[src/rtl/snake_body_tracker.sv]
// snake_body_tracker: shifting snake body with growth, sticky self-collision and optional probe (SNAKE_BODY_PROBE_EN).
module snake_body_tracker #(
   parameter int MAX_LEN  = 16,
   parameter int COORD_W  = 11,
   parameter int INIT_LEN = 3,
   parameter int START_X  = 0,
   parameter int START_Y  = 0,
   localparam int LW      = $clog2(MAX_LEN + 1)
) (
   input  logic                       clock,
   input  logic                       reset,
   input  logic                       step,
   input  logic                       grow,
   input  logic [COORD_W-1:0]         head_x,
   input  logic [COORD_W-1:0]         head_y,
   input  logic [COORD_W-1:0]         probe_x,
   input  logic [COORD_W-1:0]         probe_y,
   output logic [MAX_LEN*COORD_W-1:0] body_x,
   output logic [MAX_LEN*COORD_W-1:0] body_y,
   output logic [MAX_LEN-1:0]         active,
   output logic [LW-1:0]              length,
   output logic                       full,
   output logic                       collision,
   output logic                       probe_hit
);
   typedef enum logic {RUN, DEAD} state_t;
   state_t             state;
   logic [COORD_W-1:0] seg_x [MAX_LEN];
   logic [COORD_W-1:0] seg_y [MAX_LEN];
   logic               pending_grow, grow_now, hit;
   logic [LW-1:0]      lim;

   assign full     = length == LW'(MAX_LEN);
   assign grow_now = (grow | pending_grow) & ~full;
   // when not growing the tail vacates on this step, so it is excluded
   assign lim      = grow_now ? length : length - LW'(1);

   always_comb begin
      hit = 1'b0;
      for (int j = 0; j < MAX_LEN; j++)
         if (LW'(j) < lim && seg_x[j] == head_x && seg_y[j] == head_y) hit = 1'b1;
   end

   for (genvar i = 0; i < MAX_LEN; i++) begin : g_out
      assign body_x[i*COORD_W +: COORD_W] = seg_x[i];
      assign body_y[i*COORD_W +: COORD_W] = seg_y[i];
      assign active[i] = LW'(i) < length;
   end

   always_ff @(posedge clock or posedge reset) begin
      if (reset) begin
         for (int i = 0; i < MAX_LEN; i++) begin
            seg_x[i] <= COORD_W'(START_X);
            seg_y[i] <= COORD_W'(START_Y);
         end
         length       <= LW'(INIT_LEN);
         pending_grow <= 1'b0;
         collision    <= 1'b0;
         state        <= RUN;
      end else if (state == RUN) begin
         if (step) begin
            seg_x[0] <= head_x;
            seg_y[0] <= head_y;
            for (int i = 1; i < MAX_LEN; i++) begin
               seg_x[i] <= seg_x[i-1];
               seg_y[i] <= seg_y[i-1];
            end
            if (grow_now) length <= length + LW'(1);
            pending_grow <= 1'b0;
            if (hit) begin
               collision <= 1'b1;
               state     <= DEAD;
            end
         end else if (grow && !full) begin
            pending_grow <= 1'b1;
         end
      end
   end

`ifdef SNAKE_BODY_PROBE_EN
   logic probe_match;
   always_comb begin
      probe_match = 1'b0;
      for (int i = 0; i < MAX_LEN; i++)
         if (active[i] && seg_x[i] == probe_x && seg_y[i] == probe_y) probe_match = 1'b1;
   end
   always_ff @(posedge clock or posedge reset)
      if (reset) probe_hit <= 1'b0;
      else probe_hit <= probe_match;
`else
   logic unused_probe;
   assign unused_probe = ^{probe_x, probe_y};
   assign probe_hit    = 1'b0;
`endif
endmodule
[config.mk]
export PLATFORM = ihp-sg13g2
export DESIGN_NAME = snake_body_tracker
export DESIGN_NICKNAME = d
export VERILOG_FILES = /design/src/rtl/snake_body_tracker.sv
export SDC_FILE = /design/constraint.sdc
export NUM_CORES = 1
export LEC_CHECK = 0
export BUFFER_PORTS_ARGS = -buffer_cell sg13g2_buf_2
export CAP_MARGIN = 20
export CORE_ASPECT_RATIO = 0.6
export CORE_UTILIZATION = 60
export CTS_CLUSTER_DIAMETER = 50
export DETAILED_ROUTE_END_ITERATION = 16
export PLACE_DENSITY = 0.93
export SYNTH_ARGS = -nofsm -noshare
export SYNTH_HDL_FRONTEND = slang
export SYNTH_SLANG_ARGS = --single-unit
[constraint.sdc]
create_clock -name clock -period 22.4 [get_ports clock]
set_input_delay 4.48 -clock clock [delete_from_list [all_inputs] [get_ports clock]]
set_output_delay 4.48 -clock clock [all_outputs]
set_load 0.02 [all_outputs]
[ihp-sg13g2_excerpts/config.mk]
# From ihp-sg13g2/config.mk (excerpt)
# A value set with ?= is a default, which the design's own settings replace.
export DONT_USE_CELLS += \
sg13g2_lgcp_1 \
sg13g2_sighold \
sg13g2_slgcp_1 \
sg13g2_dfrbp_2
export IO_PLACER_V ?= Metal2
export IO_PLACER_H ?= Metal3
export CORE_MARGIN ?= 17.5
export PLACE_DENSITY ?= 0.65
export MIN_ROUTING_LAYER    ?= Metal2
export MAX_ROUTING_LAYER    ?= Metal5
[ihp-sg13g2_excerpts/tech.lef]
# From ihp-sg13g2/lef/sg13g2_tech.lef (excerpt)
LAYER Metal2
  TYPE ROUTING ;
  DIRECTION VERTICAL ;
  PITCH 0.48 ;
  WIDTH 0.20 ;
END Metal2
LAYER Metal3
  TYPE ROUTING ;
  DIRECTION HORIZONTAL ;
  PITCH 0.42 ;
  WIDTH 0.20 ;
END Metal3
LAYER Metal4
  TYPE ROUTING ;
  DIRECTION VERTICAL ;
  PITCH 0.48 ;
  WIDTH 0.20 ;
END Metal4
LAYER Metal5
  TYPE ROUTING ;
  DIRECTION HORIZONTAL ;
  PITCH 0.42 ;
  WIDTH 0.20 ;
END Metal5
# From ihp-sg13g2/lef/sg13g2_stdcell.lef (excerpt)
SITE CoreSite
  CLASS CORE ;
  SIZE 0.48 BY 3.78 ;
END CoreSite
[ihp-sg13g2_excerpts/setRC.tcl]
# From ihp-sg13g2/setRC.tcl (excerpt)
# kohm/um and pF/um, for estimates until the routed wires are extracted.
set_layer_rc -layer Metal2 -resistance 2.53519E-03 -capacitance 1.69121E-04
set_layer_rc -layer Metal3 -resistance 1.54329E-03 -capacitance 1.82832E-04
set_layer_rc -layer Metal4 -resistance 6.31424E-04 -capacitance 1.66454E-04
set_layer_rc -layer Metal5 -resistance 6.84051E-04 -capacitance 8.57431E-05
set_wire_rc -signal -resistance 2.07259E-03 -capacitance 1.73072E-04
set_wire_rc -clock -resistance 2.48603E-03 -capacitance 1.44812E-04
[ihp-sg13g2_excerpts/cells.lib]
/* Excerpt of the cell library that the flow read, with its values unchanged. Cells: for some kinds
   of gate, the type with the most instances after synthesis of the first run. It also covers part
   of the worst setup path after synthesis of the first run. Delay tables are given for some arcs of
   that path. The other tables are samples, cut to their first index points. Other cells, attributes
   and tables are omitted. */
/* ihp-sg13g2/lib/sg13g2_stdcell_typ_1p20V_25C.lib */
library (sg13g2_stdcell_typ_1p20V_25C) {
  delay_model : table_lookup;
  capacitive_load_unit (1,pf);
  leakage_power_unit : "1pW";
  time_unit : "1ns";
  voltage_unit : "1V";
  input_threshold_pct_fall : 50;
  input_threshold_pct_rise : 50;
  nom_temperature : 25;
  nom_voltage : 1.2;
  output_threshold_pct_fall : 50;
  output_threshold_pct_rise : 50;
  slew_lower_threshold_pct_fall : 20;
  slew_lower_threshold_pct_rise : 20;
  slew_upper_threshold_pct_fall : 80;
  slew_upper_threshold_pct_rise : 80;
  operating_conditions (sg13g2_stdcell_typ_1p20V_25C) {
    process : 1;
    temperature : 25;
    voltage : 1.2;
  }
  power_lut_template (POWER_7x7ds1) {
    variable_1 : input_transition_time;
    variable_2 : total_output_net_capacitance;
  }
  lu_table_template (TIMING_DELAY_7x7ds1) {
    variable_1 : input_net_transition;
    variable_2 : total_output_net_capacitance;
  }
  power_lut_template (passive_POWER_7x1ds1) {
    variable_1 : input_transition_time;
  }
  cell (sg13g2_buf_16) {
    area : 45.36;
    pin (X) {
      direction : "output";
      function : "A";
      timing () {
        related_pin : "A";
        timing_sense : positive_unate;
        timing_type : combinational;
        cell_fall (TIMING_DELAY_7x7ds1) {
          index_1 ("0.0186, 0.0966, 0.174, 0.3294, 0.6408, 1.263, 2.5074");
          index_2 ("0.001, 0.3744, 0.624, 1.0368, 1.728, 2.88, 4.8");
          values ( \
            "0.0631229, 0.12956, 0.165312, 0.223308, 0.320019, 0.480939, 0.749005", \
            "0.100157, 0.167888, 0.203552, 0.261638, 0.358405, 0.519348, 0.78702", \
            "0.124746, 0.194519, 0.230303, 0.288416, 0.385101, 0.546034, 0.813954", \
            "0.160312, 0.234926, 0.270804, 0.328902, 0.425571, 0.586231, 0.854067", \
            "0.208986, 0.292811, 0.329244, 0.386726, 0.482565, 0.643289, 0.910704", \
            "0.26891, 0.367907, 0.406347, 0.464199, 0.560185, 0.719694, 0.985989", \
            "0.346639, 0.465055, 0.50836, 0.569306, 0.66554, 0.826143, 1.0922" \
          );
        }
      }
    }
    pin (A) {
      direction : "input";
      capacitance : 0.0170499;
    }
  }
  cell (sg13g2_dfrbpq_1) {
    area : 48.9888;
    cell_leakage_power : 510.516;
    pin (Q) {
      direction : "output";
      function : "IQ";
    }
    pin (CLK) {
      direction : "input";
      capacitance : 0.00276968;
      internal_power () {
        rise_power (passive_POWER_7x1ds1) {
          index_1 ("0.0186, 0.0966");
          values ( \
            "0.0110468, 0.0106605" \
          );
        }
      }
    }
    pin (D) {
      direction : "input";
      capacitance : 0.00141962;
    }
    pin (RESET_B) {
      direction : "input";
      capacitance : 0.00508666;
    }
    ff (IQ,IQN) {
      clear : "RESET_B'";
      clocked_on : "CLK";
      next_state : "D";
    }
  }
  cell (sg13g2_mux2_1) {
    area : 18.144;
    cell_leakage_power : 246.339;
    pin (X) {
      direction : "output";
      function : "(!S*A0)+(S*A1)";
      internal_power () {
        related_pin : "S";
        rise_power (POWER_7x7ds1) {
          index_1 ("0.0186, 0.0966");
          index_2 ("0.001, 0.0234");
          values ( \
            "0.00907677, 0.00945737", \
            "0.00898543, 0.00934673" \
          );
        }
      }
    }
    pin (A0) {
      direction : "input";
      capacitance : 0.00278055;
    }
    pin (A1) {
      direction : "input";
      capacitance : 0.00288461;
    }
    pin (S) {
      direction : "input";
      capacitance : 0.00505031;
    }
  }
  cell (sg13g2_nand3_1) {
    area : 9.072;
    pin (Y) {
      direction : "output";
      function : "!(A*B*C)";
      timing () {
        related_pin : "A";
        timing_sense : negative_unate;
        timing_type : combinational;
        cell_rise (TIMING_DELAY_7x7ds1) {
          index_1 ("0.0186, 0.0966, 0.174, 0.3294, 0.6408, 1.263, 2.5074");
          index_2 ("0.001, 0.0234, 0.039, 0.0648, 0.108, 0.18, 0.3");
          values ( \
            "0.0256186, 0.0893872, 0.132626, 0.204086, 0.323584, 0.523091, 0.854981", \
            "0.0492942, 0.132368, 0.176997, 0.248766, 0.368561, 0.568178, 0.900278", \
            "0.0610425, 0.166523, 0.216295, 0.290763, 0.410918, 0.610094, 0.942383", \
            "0.0764684, 0.219743, 0.282208, 0.3685, 0.496372, 0.6983, 1.03041", \
            "0.093772, 0.296743, 0.380926, 0.493789, 0.64748, 0.868578, 1.20932", \
            "0.109851, 0.394886, 0.516224, 0.669968, 0.874703, 1.14801, 1.53438", \
            "0.116703, 0.512206, 0.685813, 0.909425, 1.19502, 1.56868, 2.06045" \
          );
        }
      }
    }
    pin (A) {
      direction : "input";
      capacitance : 0.00287977;
    }
    pin (B) {
      direction : "input";
      capacitance : 0.00300949;
    }
    pin (C) {
      direction : "input";
      capacitance : 0.00297917;
    }
  }
  cell (sg13g2_nand4_1) {
    area : 10.8864;
    cell_leakage_power : 91.5718;
    pin (Y) {
      direction : "output";
      function : "!(A*B*C*D)";
    }
    pin (A) {
      direction : "input";
      capacitance : 0.00287103;
    }
    pin (B) {
      direction : "input";
      capacitance : 0.00301034;
    }
    pin (C) {
      direction : "input";
      capacitance : 0.00302907;
    }
    pin (D) {
      direction : "input";
      capacitance : 0.00299934;
    }
  }
  cell (sg13g2_or4_1) {
    area : 14.5152;
    pin (X) {
      direction : "output";
      function : "(A+B+C+D)";
      timing () {
        related_pin : "C";
        timing_sense : positive_unate;
        timing_type : combinational;
        cell_fall (TIMING_DELAY_7x7ds1) {
          index_1 ("0.0186, 0.0966, 0.174, 0.3294, 0.6408, 1.263, 2.5074");
          index_2 ("0.001, 0.0234, 0.039, 0.0648, 0.108, 0.18, 0.3");
          values ( \
            "0.166238, 0.252877, 0.294672, 0.356589, 0.454799, 0.615515, 0.882243", \
            "0.191865, 0.279143, 0.320768, 0.382448, 0.481033, 0.642073, 0.908289", \
            "0.213231, 0.301363, 0.343039, 0.405562, 0.50387, 0.664672, 0.931329", \
            "0.247228, 0.338341, 0.380683, 0.443769, 0.542969, 0.704174, 0.971078", \
            "0.297217, 0.393971, 0.437515, 0.501449, 0.600507, 0.762731, 1.03029", \
            "0.365647, 0.474943, 0.520786, 0.586176, 0.686071, 0.84759, 1.11574", \
            "0.463388, 0.592386, 0.643482, 0.712625, 0.816076, 0.978397, 1.24595" \
          );
        }
      }
    }
    pin (A) {
      direction : "input";
      capacitance : 0.00258785;
    }
    pin (B) {
      direction : "input";
      capacitance : 0.00249715;
    }
    pin (C) {
      direction : "input";
      capacitance : 0.00246439;
    }
    pin (D) {
      direction : "input";
      capacitance : 0.00238229;
    }
  }
  cell (sg13g2_xnor2_1) {
    area : 14.5152;
    cell_leakage_power : 194.767;
    pin (Y) {
      direction : "output";
      function : "!(A^B)";
    }
    pin (A) {
      direction : "input";
      capacitance : 0.00562179;
    }
    pin (B) {
      direction : "input";
      capacitance : 0.00508831;
    }
  }
}
# Word-level counts from Yosys, hierarchy flattened
# Index checks and enable logic that the tools add are counted.
word_totals:
  reg_bits: 360
  latchBits: 0
  ramBits: 0
  mem_bits_ro: 0
  input_bits: 48
  out_inout_bits: 376
  elab_cells: 168
  mem_count: 0
classes:
  add_sub_neg: 2
  multipliers: 0
  div: 0
  magnitude_cmp: 32
  n_eq_ne: 33
  shifts: 0
  mux: 22
  bitwise_logic: 4
  reduce_logical: 39
op_table:
  columns: ["op", "count"]
  rows:
  - ["$eq A11 B11 Y1", 32]
  - ["$lt A4 B5 Y1 const A", 16]
  - ["$lt A3 B5 Y1 const A", 8]
  - ["$logic_and A1 B1 Y1", 33]
  - ["$mux W1", 21]
  - ["$lt A1 B5 Y1 const A", 4]
  - ["$lt A2 B5 Y1 const A", 4]
  - ["$reduce_and A3 Y1", 2]
  - ["$add A5 B1 Y5 const B", 1]
  - ["$eq A5 B5 Y1 const B", 1]
  - ["$mux W5", 1]
  - ["$sub A5 B1 Y5 const B", 1]
  - ["$reduce_and A2 Y1", 2]
  - ["$not A1 Y1", 2]
  - ["$reduce_bool A2 Y1", 1]
  - ["$and A1 B1 Y1", 1]
  - ["$logic_not A1 Y1", 1]
  - ["$or A1 B1 Y1", 1]

# Longest topological paths before layout
# Gate-level depths: netlist of the first run.
depth:
  ltp_word: 26
  ltp_mapped: 11
  ltp_nobuf: 9

# Least setup slack after synthesis of the first run
# OpenSTA, ideal clock, no wires.
synth_timing:
  kind: "input-to-reg"
  startpoint: "input port grow"
  endpoint: "register collision"
  setup_time_ps: 119
  t_arrival_ps: 5618
  t_required_ps: 22281
  slack_ps: 16663
  cell_stages: 11
  n_path_buf: 3
  cell_sequence: "buf_16 > or2_2 > buf_8 > or3_1 > buf_4 > mux2_1 > nand3_1 > nor2_1 > or4_1 > or4_1 > a21o_1"
synth_via:
  elab_chain_cells: 23
  word_cells_on_any_way: 68
  cone_classes: "16 x order compare; 17 x mux; 2 x bitwise; 33 x reduce/logical"
synth_lines:
  columns: ["element", "line_no", "text"]
  rows:
  - ["start, declared", "13", "input logic grow,"]
  - ["$or A1 B1 Y1 (*)", "34", "assign grow_now = (grow | pending_grow) & ~full;"]
  - ["$and A1 B1 Y1 (*)", "34", null]
  - ["$mux W5 (*)", "36", "assign lim = grow_now ? length : length - LW'(1);"]
  - ["$lt A1 B5 Y1", "41", "if (LW'(j) < lim && seg_x[j] == head_x && seg_y[j] == head_y) hit = 1'b1;"]
  - ["$logic_and A1 B1 Y1 (2 in a row)", "41", null]
  - ["$mux W1 (15 in a row)", "41", null]
  - ["$mux W1 (*)", "41", null]
  - ["$reduce_and A3 Y1 (no source line) (*)", null, null]
  - ["end signal, assigned", "58", "collision <= 1'b0;"]
  - ["end signal, assigned", "71", "collision <= 1'b1;"]
  - ["end, declared", "23", "output logic collision,"]
# Mark *: on every way between the ends. The rest lies on a longest branch, timed or not.
# A chain may end at the register's enable or synchronous reset.

# Use of the excerpt's cells after synthesis of the first run
synth_cells_by_type:
  columns: ["cell", "count", "total_area_um2"]
  rows:
  - ["dfrbpq_1", 360, 17636.0]
  - ["mux2_1", 354, 6423.0]
  - ["xnor2_1", 222, 3222.4]
  - ["nand4_1", 64, 696.7]
  - ["nand3_1", 11, 99.8]
  - ["buf_16", 3, 136.1]
  - ["or4_1", 2, 29.0]
  - ["types not in the excerpt (25)", 367, 4423.4]
  - ["total", 1383, 32666.3]

# Slew, load and delay along the worst setup path after synthesis of the first run
# OpenSTA, ideal clock, no wires.
synth_launch:
  kind: "input-to-reg"
  input_arrival_ns: 4.4800
synth_path_arcs:
  columns: ["cell", "pins", "edges", "input_slew_ns", "output_load_pF", "cell_delay_ns", "out_arrival_ns"]
  rows:
  - ["buf_16", "A to X", "fall to fall", 0.0000, 0.0164, 0.0570, 4.5370]
  - ["or2_2", "A to X", "fall to fall", 0.0185, 0.0084, 0.1332, 4.6703]
  - ["buf_8", "A to X", "fall to fall", 0.0411, 0.0199, 0.0804, 4.7507]
  - ["or3_1", "C to X", "fall to fall", 0.0238, 0.0036, 0.1230, 4.8738]
  - ["buf_4", "A to X", "fall to fall", 0.0359, 0.0137, 0.0796, 4.9533]
  - ["mux2_1", "S to X", "fall to fall", 0.0262, 0.0057, 0.1250, 5.0783]
  - ["nand3_1", "A to Y", "fall to rise", 0.0445, 0.0054, 0.0471, 5.1255]
  - ["nor2_1", "A to Y", "rise to fall", 0.0440, 0.0024, 0.0374, 5.1629]
  - ["or4_1", "C to X", "fall to fall", 0.0309, 0.0023, 0.1752, 5.3381]
  - ["or4_1", "D to X", "fall to fall", 0.0398, 0.0055, 0.1653, 5.5034]
  - ["a21o_1", "A2 to X", "fall to fall", 0.0502, 0.0014, 0.1144, 5.6178]
synth_path_end:
  t_arrival_ns: 5.6178
  t_required_ns: 22.2809
  slack_ns: 16.6631

==> results.tsv, run 1 <==
stage	metric	value	unit
outcome	status	finished, final reports clean	
sta	timing.fmax	0.1427	GHz
sta	fin_skew	0.004988	ns
placement	port_buffers	400	
pwr	power.switching	837.7	uW
setup_path	worstReg2RegEnd	body_x[172]	
cts	cts.sinks	360	
cts	htreeDepth	3	
synthesis	ys_seq_area_frac	0.5399	
setup_path	worstSetupPathType	in2async	
drt	ant_nets	0	
synthesis	yosysTopAreaCell	dfrbpq_1	
placement	numPlacedInstances	1848	
die	initial_utilization	0.6109	
sta	setup_tns	0	ns
sta	hold_viol	0	
cells_and_area	layout_commonest_cell	buf_2	
min_path	hp-class	reg2reg	
cts	postCtsSetupBuffers	0	
die	row_count	47	
synthesis	ys_ff_latch	360	
pwr	p_clk_frac	0.208	
placement	routabilityCongestion	0.5898	
min_path	whs_path_depth	1	
setup_path	cp.required	22.48	ns
synthesis	synth.cell_area	0.03267	mm2
sta	layout_min_cycle_time	7.006	ns
grt	antenna_found_initial	0	
placement	hpwl	73230	um
synthesis	yosys-top-cells-area	dfrbpq_1 (54%), mux2_1 (20%), xnor2_1 (9.9%)	
synthesis	netlist_instances	1383	
sta	fin_worst_hold_slack	0.3013	ns
setup_path	start_kind	input pin	
drt	drt-pass1-iter-count	5	
cts	cts_root_buf	buf_16	
cts	insertion_delay	0.27	ns
grt	grt_pass1_vias	13530	
min_path	min_to	collision	
cts	cts_resized	0	
grt	gr-total-overflow	0	
pwr	comb_power_share	0.267	
drt	routedWlPerCell	48.40	um
sta	fin_crit_sh	0.3128	
sta	finalSetupViolations	0	
pwr	power.total	2749	uW
run	maxCapViolations	0	
pwr	p_seq_frac	0.525	
cells_and_area	diodes	0	
grt	grt_max_degree	9	
die	io-pin-count	424	
sta	slew_viol_final	0	
synthesis	postSynthAreaPerCell	23.62	um2
cts	cts_tree	done	
sta	relSlewSlack	0.6977	
cells_and_area	syn_to_final_growth	18.83	%
cells_and_area	layout_common_cells	buf_2 (400), dfrbpq_1 (360), mux2_1 (354)	
synthesis	yosysTopAreaCellShare	0.5399	
setup_path	rr_worst_depth	8	
setup_path	cp_max_fo	8	
sta	rsz0062_at_grt	no	
sta	drv_fanout	0	
grt	grt_first_pass_wirelength	128800	um
die	dieArea	0.07254	mm2
drt	drcViolationCount	0	
cts	clk_path_buf_depth	3	
cells_and_area	final_nets	1953	
cells_and_area	stdcell_count	1910	
die	nWellTaps	0	
pwr	power_density	70.81	mW/mm2
placement	placed_area	0.03618	mm2
drt	detailroute.via_count	13410	
cts	cts-hold-fix-buffers	0	
setup_path	worstPathArrival	7.09	ns
die	die_h	215.7	um
setup_path	r2r_start	state	
grt	grt_use_total	0.1620	
setup_path	r2r_setup_slack	20.08	ns
cells_and_area	drive_gt1_frac	0.2440	
min_path	hp-start	collision	
die	die_x	336.2	um
die	core	0.05347	mm2
sta	worstMarginPinSlew	0.7579	ns
drt	drt_iter0_markers	983	
cells_and_area	design_area	0.03882	mm2
cts	clkTransAtPathRegs	0.02	ns
drt	routed_via_density	7.019	
pwr	internal-power	1910	uW
synthesis	ys_warn_count	1	
cts	numCtsBuffers	55	
pwr	p_leak	1.260	uW
setup_path	end_kind	asynchronous set/reset pin	
drt	wirelength	92440	um
synthesis	synth_fp_nets	1431	
pwr	max-vdd-ir-drop	0.0007548	V
pwr	switching_share	0.3048	
synthesis	synth_cell_types	32	
-- synth_stat cells, drive strengths merged --
cell type,number
a22oi,3
nand2b,8
and2,2
or2,2
buf,100
o21ai,13
dfrbpq,360
mux2,354
or4,2
nor2,10
tielo,1
nor4,41
nor3,14
nand4,64
inv,7
nand2,14
a21oi,9
or3,2
xnor2,222
a21o,6
xor2,135
nand3,11
nor2b,3
-- power by group through the flow --
stage	clock, uW	combinational [uW]	sequential, uW
5_1_grt	587	777	1460
3_3_place_gp	0	704	1430
4_1_cts	564	735	1430
3_5_place_dp	0	724	1440
6_report	572	734	1440
2_1_floorplan	0	325	1490
-- cell families after synthesis --
family	count (synthesis)	synth area share
DFF	360	0.5399
xor gates and xnor gates	357	0.1586
muxes	354	0.1966
and+or+nand+nor	173	0.05382
buffers and inverters	107	0.04138
AOI/OAI and AO/OA	31	0.009439
other	1	0.0002222
-- per-layer routing --
metal / global-route usage / vias up / wire length, um
Metal1: - / 6146 / -
Metal2: 0.3646 / 6602 / 42220
Metal3: 0.2829 / 647 / 45260
Metal4: 0.005988 / 12 / 4585
Metal5: 0.002274 / - / 373
-- state kept, by name (all words and copies together) (netlist names) --
register	flops
body_x	176
state	1
body_y	176
length	5
pending_grow	1
collision	1
-- per-stage QoR --
| stage | worst slack (ns) | util |
|---|---|---|
| finish | 15.39 | 0.7260 |
| global route | 15.31 | 0.7260 |
| CTS | 15.50 | 0.7260 |
| detailed placement | 15.22 | 0.6767 |
| global placement | 15.36 | 0.6767 |
| floorplan | 11.65 | - |
-- critical path, cell delays in order --
cell,delay (ns)
buf_2,0.06
inv_1,0.12
buf_1,0.25
buf_1,0.26
buf_1,0.24
buf_1,0.24
buf_1,0.26
buf_1,0.25
buf_1,0.24
buf_1,0.22
buf_1,0.21
buf_1,0.27
-- layout make-up --
class                      instances  area, um2
clock inverter                     4      23.59
tie                                1      7.258
sequential                       360      17640
inverter                           7      43.55
clock buffer                      58       2609
timing repair buffer             565       4826
multi-input combinational        915      13670
fill                            2100      14650
-- worst max path at each step --
| stage | start | end | cells after the start | slack, ns |
|---|---|---|---|---|
| CTS | reset | body_y[43] | 12 | 15.50 |
| global placement | reset | body_x[19] | 12 | 15.36 |
| detailed placement | reset | body_y[21] | 12 | 15.22 |
| global route | reset | body_x[19] | 12 | 15.31 |
| finish | reset | body_y[21] | 12 | 15.39 |
| floorplan | reset | body_x[0] | 1 | 11.65 |
Note: power is estimated with default switching activity, not from simulation.
==> inputs of run 2 (changes only) <==
--- a/config.mk
+++ b/config.mk
@@ -8,10 +8,10 @@
 export BUFFER_PORTS_ARGS = -buffer_cell sg13g2_buf_2
 export CAP_MARGIN = 20
 export CORE_ASPECT_RATIO = 0.6
-export CORE_UTILIZATION = 60
+export CORE_UTILIZATION = 50
 export CTS_CLUSTER_DIAMETER = 50
 export DETAILED_ROUTE_END_ITERATION = 16
-export PLACE_DENSITY = 0.93
+export PLACE_DENSITY = 0.83
 export SYNTH_ARGS = -nofsm -noshare
 export SYNTH_HDL_FRONTEND = slang
 export SYNTH_SLANG_ARGS = --single-unit
==> constraint.sdc (replaced) <==
create_clock -name clock -period 6 [get_ports clock]
set_input_delay 1.2 -clock clock [delete_from_list [all_inputs] [get_ports clock]]
set_output_delay 1.2 -clock clock [all_outputs]
set_load 0.02 [all_outputs]
==> run 2 against run 1 <==
Critical path depth is 3 lower. Design area is 0.36% higher. Critical endpoint is now collision. Cell count rose by 0.58%.
==> results.tsv, run 2 (synthesis results as in run 1) <==
stage	metric	value	unit	change
sta	drv_fanout	0		unchanged
pwr	comb_power_share	0.263		was 0.267
setup_path	cp_top_family	simple AND/OR/NAND/NOR gates		was buffers and inverters
drt	routedWlPerCell	47.88	um	was 48.40 um
cells_and_area	fillers	3096		was 2100
grt	grt_pass1_vias	13480		was 13530
drt	dr_wl_metal4	2725	um	was 4585 um
sta	slew_viol_final	0		unchanged
pwr	switching_share	0.3006		was 0.3048
sta	finalSetupViolations	0		unchanged
sta	relSlewSlack	0.6890		was 0.6977
placement	port_buffers	400		unchanged
drt	detailroute.via_count	13020		was 13410
die	die_h	233.0	um	was 215.7 um
placement	placed_area	0.03622	mm2	was 0.03618 mm2
die	io-pin-count	424		unchanged
placement	routabilityCongestion	0.5601		was 0.5898
cts	postCtsSetupBuffers	0		unchanged
drt	drt-pass1-iter-count	4		was 5
sta	fin_skew	0.005232	ns	was 0.004988 ns
grt	grt_first_pass_wirelength	127500	um	was 128800 um
cells_and_area	syn_to_final_growth	19.25	%	was 18.83%
drt	dr_wl_metal3	44700	um	was 45260 um
pwr	p_seq_frac	0.525		about the same
drt	drt_iter0_markers	974		was 983
cells_and_area	stdcell_count	1921		was 1910
drt	ant_nets	0		unchanged
pwr	power_density	263.2	mW/mm2	was 70.81 mW/mm2
pwr	internal-power	7169	uW	was 1910 uW
grt	gr-total-overflow	0		unchanged
drt	drt-metal2-wl	44460	um	was 42220 um
pwr	p_clk_frac	0.212		was 0.208
sta	hold_viol	0		unchanged
grt	grt_use_total	0.1361		was 0.1620
pwr	max-vdd-ir-drop	0.002933	V	was 0.0007548 V
die	die_x	365.0	um	was 336.2 um
die	core	0.06472	mm2	was 0.05347 mm2
die	initial_utilization	0.5047		was 0.6109
cells_and_area	layout_commonest_cell	buf_2		unchanged
die	dieArea	0.08504	mm2	was 0.07254 mm2
pwr	p_leak	1.928	uW	was 1.260 uW
cts	htreeDepth	3		unchanged
setup_path	slowest_delay	0.68	ns	was 0.27 ns
cts	cts_root_buf	buf_16		unchanged
cts	clkTransAtPathRegs	0.02	ns	about the same
setup_path	cp_num_buf_inv	2		was 12
setup_path	crit_chain	buf_2, buf_1, xnor2_1, nand4_1, nor4_1, a21oi_1, a22oi_1, or4_1, a21o_1		was buf_2, inv_1, buf_1, buf_1, buf_1, buf_1, buf_1, buf_1, buf_1, buf_1, buf_1, buf_1
cells_and_area	design_area	0.03896	mm2	was 0.03882 mm2
cts	cts-hold-fix-buffers	0		unchanged
setup_path	slowest_stage	nor4_1		was buf_1
cells_and_area	drive_gt1_frac	0.2457		was 0.2440
cts	numCtsBuffers	57		was 55
cts	insertion_delay	0.28	ns	was 0.27 ns
setup_path	worstPathArrival	3.51	ns	was 7.09 ns
min_path	hp-class	reg2reg		unchanged
cells_and_area	diodes	0		unchanged
cells_and_area	layout_common_cells	buf_2 (401), dfrbpq_1 (360), mux2_1 (354)		was buf_2 (400), dfrbpq_1 (360), mux2_1 (354)
cts	cts.sinks	360		unchanged
drt	wirelength	91980	um	was 92440 um
run	maxCapViolations	0		unchanged
setup_path	cp.required	6.16	ns	was 22.48 ns
cells_and_area	final_util	0.6019		was 0.7260
sta	rsz0062_at_grt	no		unchanged
sta	timing.fmax	0.2979	GHz	
die	nWellTaps	0		unchanged
placement	hpwl	74400	um	was 73230 um
sta	setup_tns	0	ns	unchanged
grt	antenna_found_initial	0		unchanged
cts	cts_tree	done		unchanged
sta	fin_worst_hold_slack	0.2989	ns	was 0.3013 ns
sta	fin_crit_sh	0.5594		
drt	routed_via_density	6.777		was 7.019
placement	numPlacedInstances	1853		was 1848
sta	worstMarginPinSlew	0.7798	ns	was 0.7579 ns
pwr	power.switching	3083	uW	was 837.7 uW
sta	layout_min_cycle_time	3.357	ns	
outcome	status	finished, final reports clean		unchanged
cts	cts_resized	0		unchanged
setup_path	start_kind	input pin		unchanged
setup_path	worstSetupPathType	in2reg		was in2async
drt	drcViolationCount	0		unchanged
cts	clk_path_buf_depth	3		unchanged
cells_and_area	final_nets	1960		was 1953
die	row_count	52		was 47
setup_path	cp_max_fo	7		was 8
grt	grt_max_degree	9		unchanged
setup_path	end_kind	flop		was asynchronous set/reset pin
## run 2: cell types whose count changed in the layout (fill, tap and decap cells not counted), sizes merged
cell  delta
buf      +7
inv      +4
## run 2: cell type report
type	instances	area, um2	area share
Multi-Input combinational cell	915	13670	0.3510
Clock inverter	8	52.62	0.001351
Clock buffer	60	2678	0.06875
Tie cell	1	7.258	0.0001863
Timing Repair Buffer	570	4864	0.1249
Sequential cell	360	17640	0.4527
Inverter	7	45.36	0.001164
## run 2: per-stage QoR
stage	setup WS [ns]	power (uW)
after global routing	2.527	10580
after detailed placement	2.415	8065
final	2.643	10250
after global placement	2.408	7998
after floorplan	1.536	6715
after CTS	2.702	10230
## run 2: layer usage
metal	vias up	part of all wire	track usage
Metal3	383	0.49	0.2401
Metal2	6448	0.48	0.3062
Metal4	8	0.030	0.003334
Metal5	-	0.0011	0
Metal1	6179	-	-
## run 2: path summary, 6_finish.rpt
| check | slack [ns] | from | cells past startpoint | to |
|---|---|---|---|---|
| max | 2.64 | head_x[5] | 9 | collision |
| min | 0.30 | collision | 1 | collision |
| min reg2reg | 0.30 | collision | 1 | collision |
| max in group asynchronous | 3.21 | reset | 8 | body_y[168] |
| min in group asynchronous | 1.25 | reset | 2 | body_y[111] |
| max reg2reg | 3.80 | body_x[19] | 8 | collision |
## run 2: power by group through the flow
stage	clock, uW	combinational (uW)	sequential (uW)
6_report	2180	2690	5390
5_1_grt	2250	2860	5470
4_1_cts	2160	2710	5360
3_5_place_dp	0	2690	5370
3_3_place_gp	0	2640	5350
2_1_floorplan	0	1210	5500
==> inputs of run 3 (changes only) <==
--- a/config.mk
+++ b/config.mk
@@ -8,10 +8,10 @@
 export BUFFER_PORTS_ARGS = -buffer_cell sg13g2_buf_2
 export CAP_MARGIN = 20
 export CORE_ASPECT_RATIO = 0.6
-export CORE_UTILIZATION = 50
+export CORE_UTILIZATION = 55
 export CTS_CLUSTER_DIAMETER = 50
 export DETAILED_ROUTE_END_ITERATION = 16
-export PLACE_DENSITY = 0.83
+export PLACE_DENSITY = 0.86
 export SYNTH_ARGS = -nofsm -noshare
 export SYNTH_HDL_FRONTEND = slang
 export SYNTH_SLANG_ARGS = --single-unit
==> constraint.sdc (replaced) <==
create_clock -name clock -period 3.46 [get_ports clock]
set_input_delay 0.692 -clock clock [delete_from_list [all_inputs] [get_ports clock]]
set_output_delay 0.692 -clock clock [all_outputs]
set_load 0.02 [all_outputs]
==> run 3 against run 2 <==
Clock skew increased by 0.00081 ns. Sequential power increased by 73%. Non-clock buffer count increased by 11. Global-route usage increased by 1.3 points. Worst hold slack got worse by 0.0065 ns. Critical path depth unchanged. Via count decreased by 0.33%. Die area decreased by 8.0%. Core utilization increased by 6.9 points. Worst setup slack got worse by 1.7 ns. Register-to-register slack got worse by 2.3 ns. First-iteration DRC count decreased by 0.10%.
==> results.tsv, run 3 (synthesis results as in run 1) <==
stage	metric	value	unit	change
sta	finalSetupViolations	0		unchanged
drt	drt_iter0_markers	973		was 974
die	die_x	349.6	um	was 365.0 um
outcome	status	finished, final reports clean		unchanged
sta	timing.fmax	0.4016	GHz	
cells_and_area	stdcell_count	1930		was 1921
cts	cts_resized	0		unchanged
sta	drv_fanout	0		unchanged
grt	gr-total-overflow	0		unchanged
sta	slew_viol_final	0		unchanged
pwr	power.total	17800	uW	was 10250 uW
placement	port_buffers	400		unchanged
grt	grt_first_pass_wirelength	128600	um	was 127500 um
cells_and_area	final_util	0.6711		was 0.6019
cts	htreeDepth	3		unchanged
pwr	power_density	456.2	mW/mm2	was 263.2 mW/mm2
min_path	whs_path_depth	1		unchanged
die	nWellTaps	0		unchanged
setup_path	start_kind	input pin		unchanged
die	io-pin-count	424		unchanged
die	core	0.05814	mm2	was 0.06472 mm2
drt	wirelength	92160	um	was 91980 um
drt	drcViolationCount	0		unchanged
setup_path	cp.required	3.62	ns	was 6.16 ns
setup_path	rr_worst_depth	8		unchanged
sta	hold_viol	0		unchanged
run	maxCapViolations	0		unchanged
placement	placed_area	0.03634	mm2	was 0.03622 mm2
die	dieArea	0.07824	mm2	was 0.08504 mm2
setup_path	r2r_setup_slack	1.46	ns	was 3.80 ns
drt	detailroute.via_count	12980		was 13020
min_path	hp-class	reg2reg		unchanged
drt	ant_nets	0		unchanged
grt	grt_use_total	0.1487		was 0.1361
sta	relSlewSlack	0.7910		was 0.6890
sta	rsz0062_at_grt	no		unchanged
setup_path	end_kind	flop		unchanged
setup_path	worstSetupPathType	in2reg		unchanged
cells_and_area	diodes	0		unchanged
cts	cts.sinks	360		unchanged
die	initial_utilization	0.5618		was 0.5047
setup_path	worstReg2RegEnd	collision		unchanged
cts	cts_tree	done		unchanged
setup_path	cp_max_fo	8		was 7
setup_path	slowest_stage	buf_1		was nor4_1
cells_and_area	final_nets	1970		was 1960
min_path	hp-start	collision		unchanged
sta	worstMarginPinSlew	0.5241	ns	was 0.7798 ns
cells_and_area	layout_commonest_cell	buf_2		unchanged
cells_and_area	syn_to_final_growth	19.45	%	was 19.25%
cells_and_area	drive_gt1_frac	0.2487		was 0.2457
setup_path	worstPathArrival	2.65	ns	was 3.51 ns
cts	clk_path_buf_depth	3		unchanged
min_path	min_to	collision		unchanged
drt	routedWlPerCell	47.75	um	was 47.88 um
placement	numPlacedInstances	1864		was 1853
drt	routed_via_density	6.723		was 6.777
sta	fin_skew	0.006044	ns	was 0.005232 ns
cts	numCtsBuffers	56		was 57
cts	insertion_delay	0.27	ns	was 0.28 ns
die	die_h	223.8	um	was 233.0 um
cts	cts-hold-fix-buffers	0		unchanged
setup_path	cp_common_cell	nand4_1		
sta	setup_tns	0	ns	unchanged
drt	drt-pass1-iter-count	5		was 4
placement	routabilityCongestion	0.5909		was 0.5601
setup_path	slowest_delay	0.39	ns	was 0.68 ns
sta	layout_min_cycle_time	2.490	ns	
grt	grt_pass1_vias	13580		was 13480
pwr	p_leak	1.515	uW	was 1.928 uW
cts	clkTransAtPathRegs	0.02	ns	about the same
cells_and_area	design_area	0.03902	mm2	was 0.03896 mm2
grt	grt_max_degree	9		unchanged
sta	fin_crit_sh	0.7197		
cells_and_area	layout_common_cells	buf_2 (410), dfrbpq_1 (360), mux2_1 (354)		was buf_2 (401), dfrbpq_1 (360), mux2_1 (354)
cts	cts_root_buf	buf_16		unchanged
grt	antenna_found_initial	0		unchanged
pwr	max-vdd-ir-drop	0.009694	V	was 0.002933 V
cts	postCtsSetupBuffers	0		unchanged
placement	hpwl	73650	um	was 74400 um
setup_path	crit_chain	buf_2, buf_1, xnor2_1, nand4_1, nor4_1, nand4_1, a22oi_1, or4_1, a21o_1		was buf_2, buf_1, xnor2_1, nand4_1, nor4_1, a21oi_1, a22oi_1, or4_1, a21o_1
die	row_count	49		was 52
setup_path	r2r_start	length[3]		was body_x[19]
## run 3: area by class of cell
type | instances | area [um2]
Clock buffer | 58 | 2631
Fill cell | 2549 | 19120
Timing Repair Buffer | 581 | 4977
Inverter | 7 | 48.99
Multi-Input combinational cell | 915 | 13670
Sequential cell | 360 | 17640
Tie cell | 1 | 7.258
Clock inverter | 8 | 48.99
## run 3: where the power goes
group	switching, uW	internal [uW]	total (uW)
logic	2500	2230	4730
registers	1630	7720	9350
clock network	1280	2450	3730
## run 3: per-layer routing
layer	global-route usage	vias up	routed length (um)
Metal3	0.2755	361	47270
Metal4	0.001984	0	2171
Metal5	0	-	0
Metal2	0.3199	6445	42720
Metal1	-	6169	-
## run 3: critical path: cells and delay by family
family | cells | cell delay, ns
buffers and inverters | 2 | 0.55
AO/OA/AOI/OAI | 2 | 0.25
AND/OR/NAND/NOR | 4 | 0.97
XOR/XNOR | 1 | 0.18
## run 3: worst max-delay path by stage
stage,endpoint,from
after global placement,collision,head_x[9]
after global routing,state,head_y[3]
after CTS,collision,head_x[8]
final,collision,head_y[3]
after detailed placement,collision,head_x[8]
after floorplan,body_x[0],reset
## run 3: metrics by stage
stage / hold slack (ns) / setup WS [ns]
6_report: 0.2924 / 0.9697
3_5_place_dp: 0.2818 / 0.7865
2_1_floorplan: 0.2834 / 1.000
3_3_place_gp: 0.2758 / 0.7669
4_1_cts: 0.2901 / 1.076
5_1_grt: 0.2930 / 0.8831
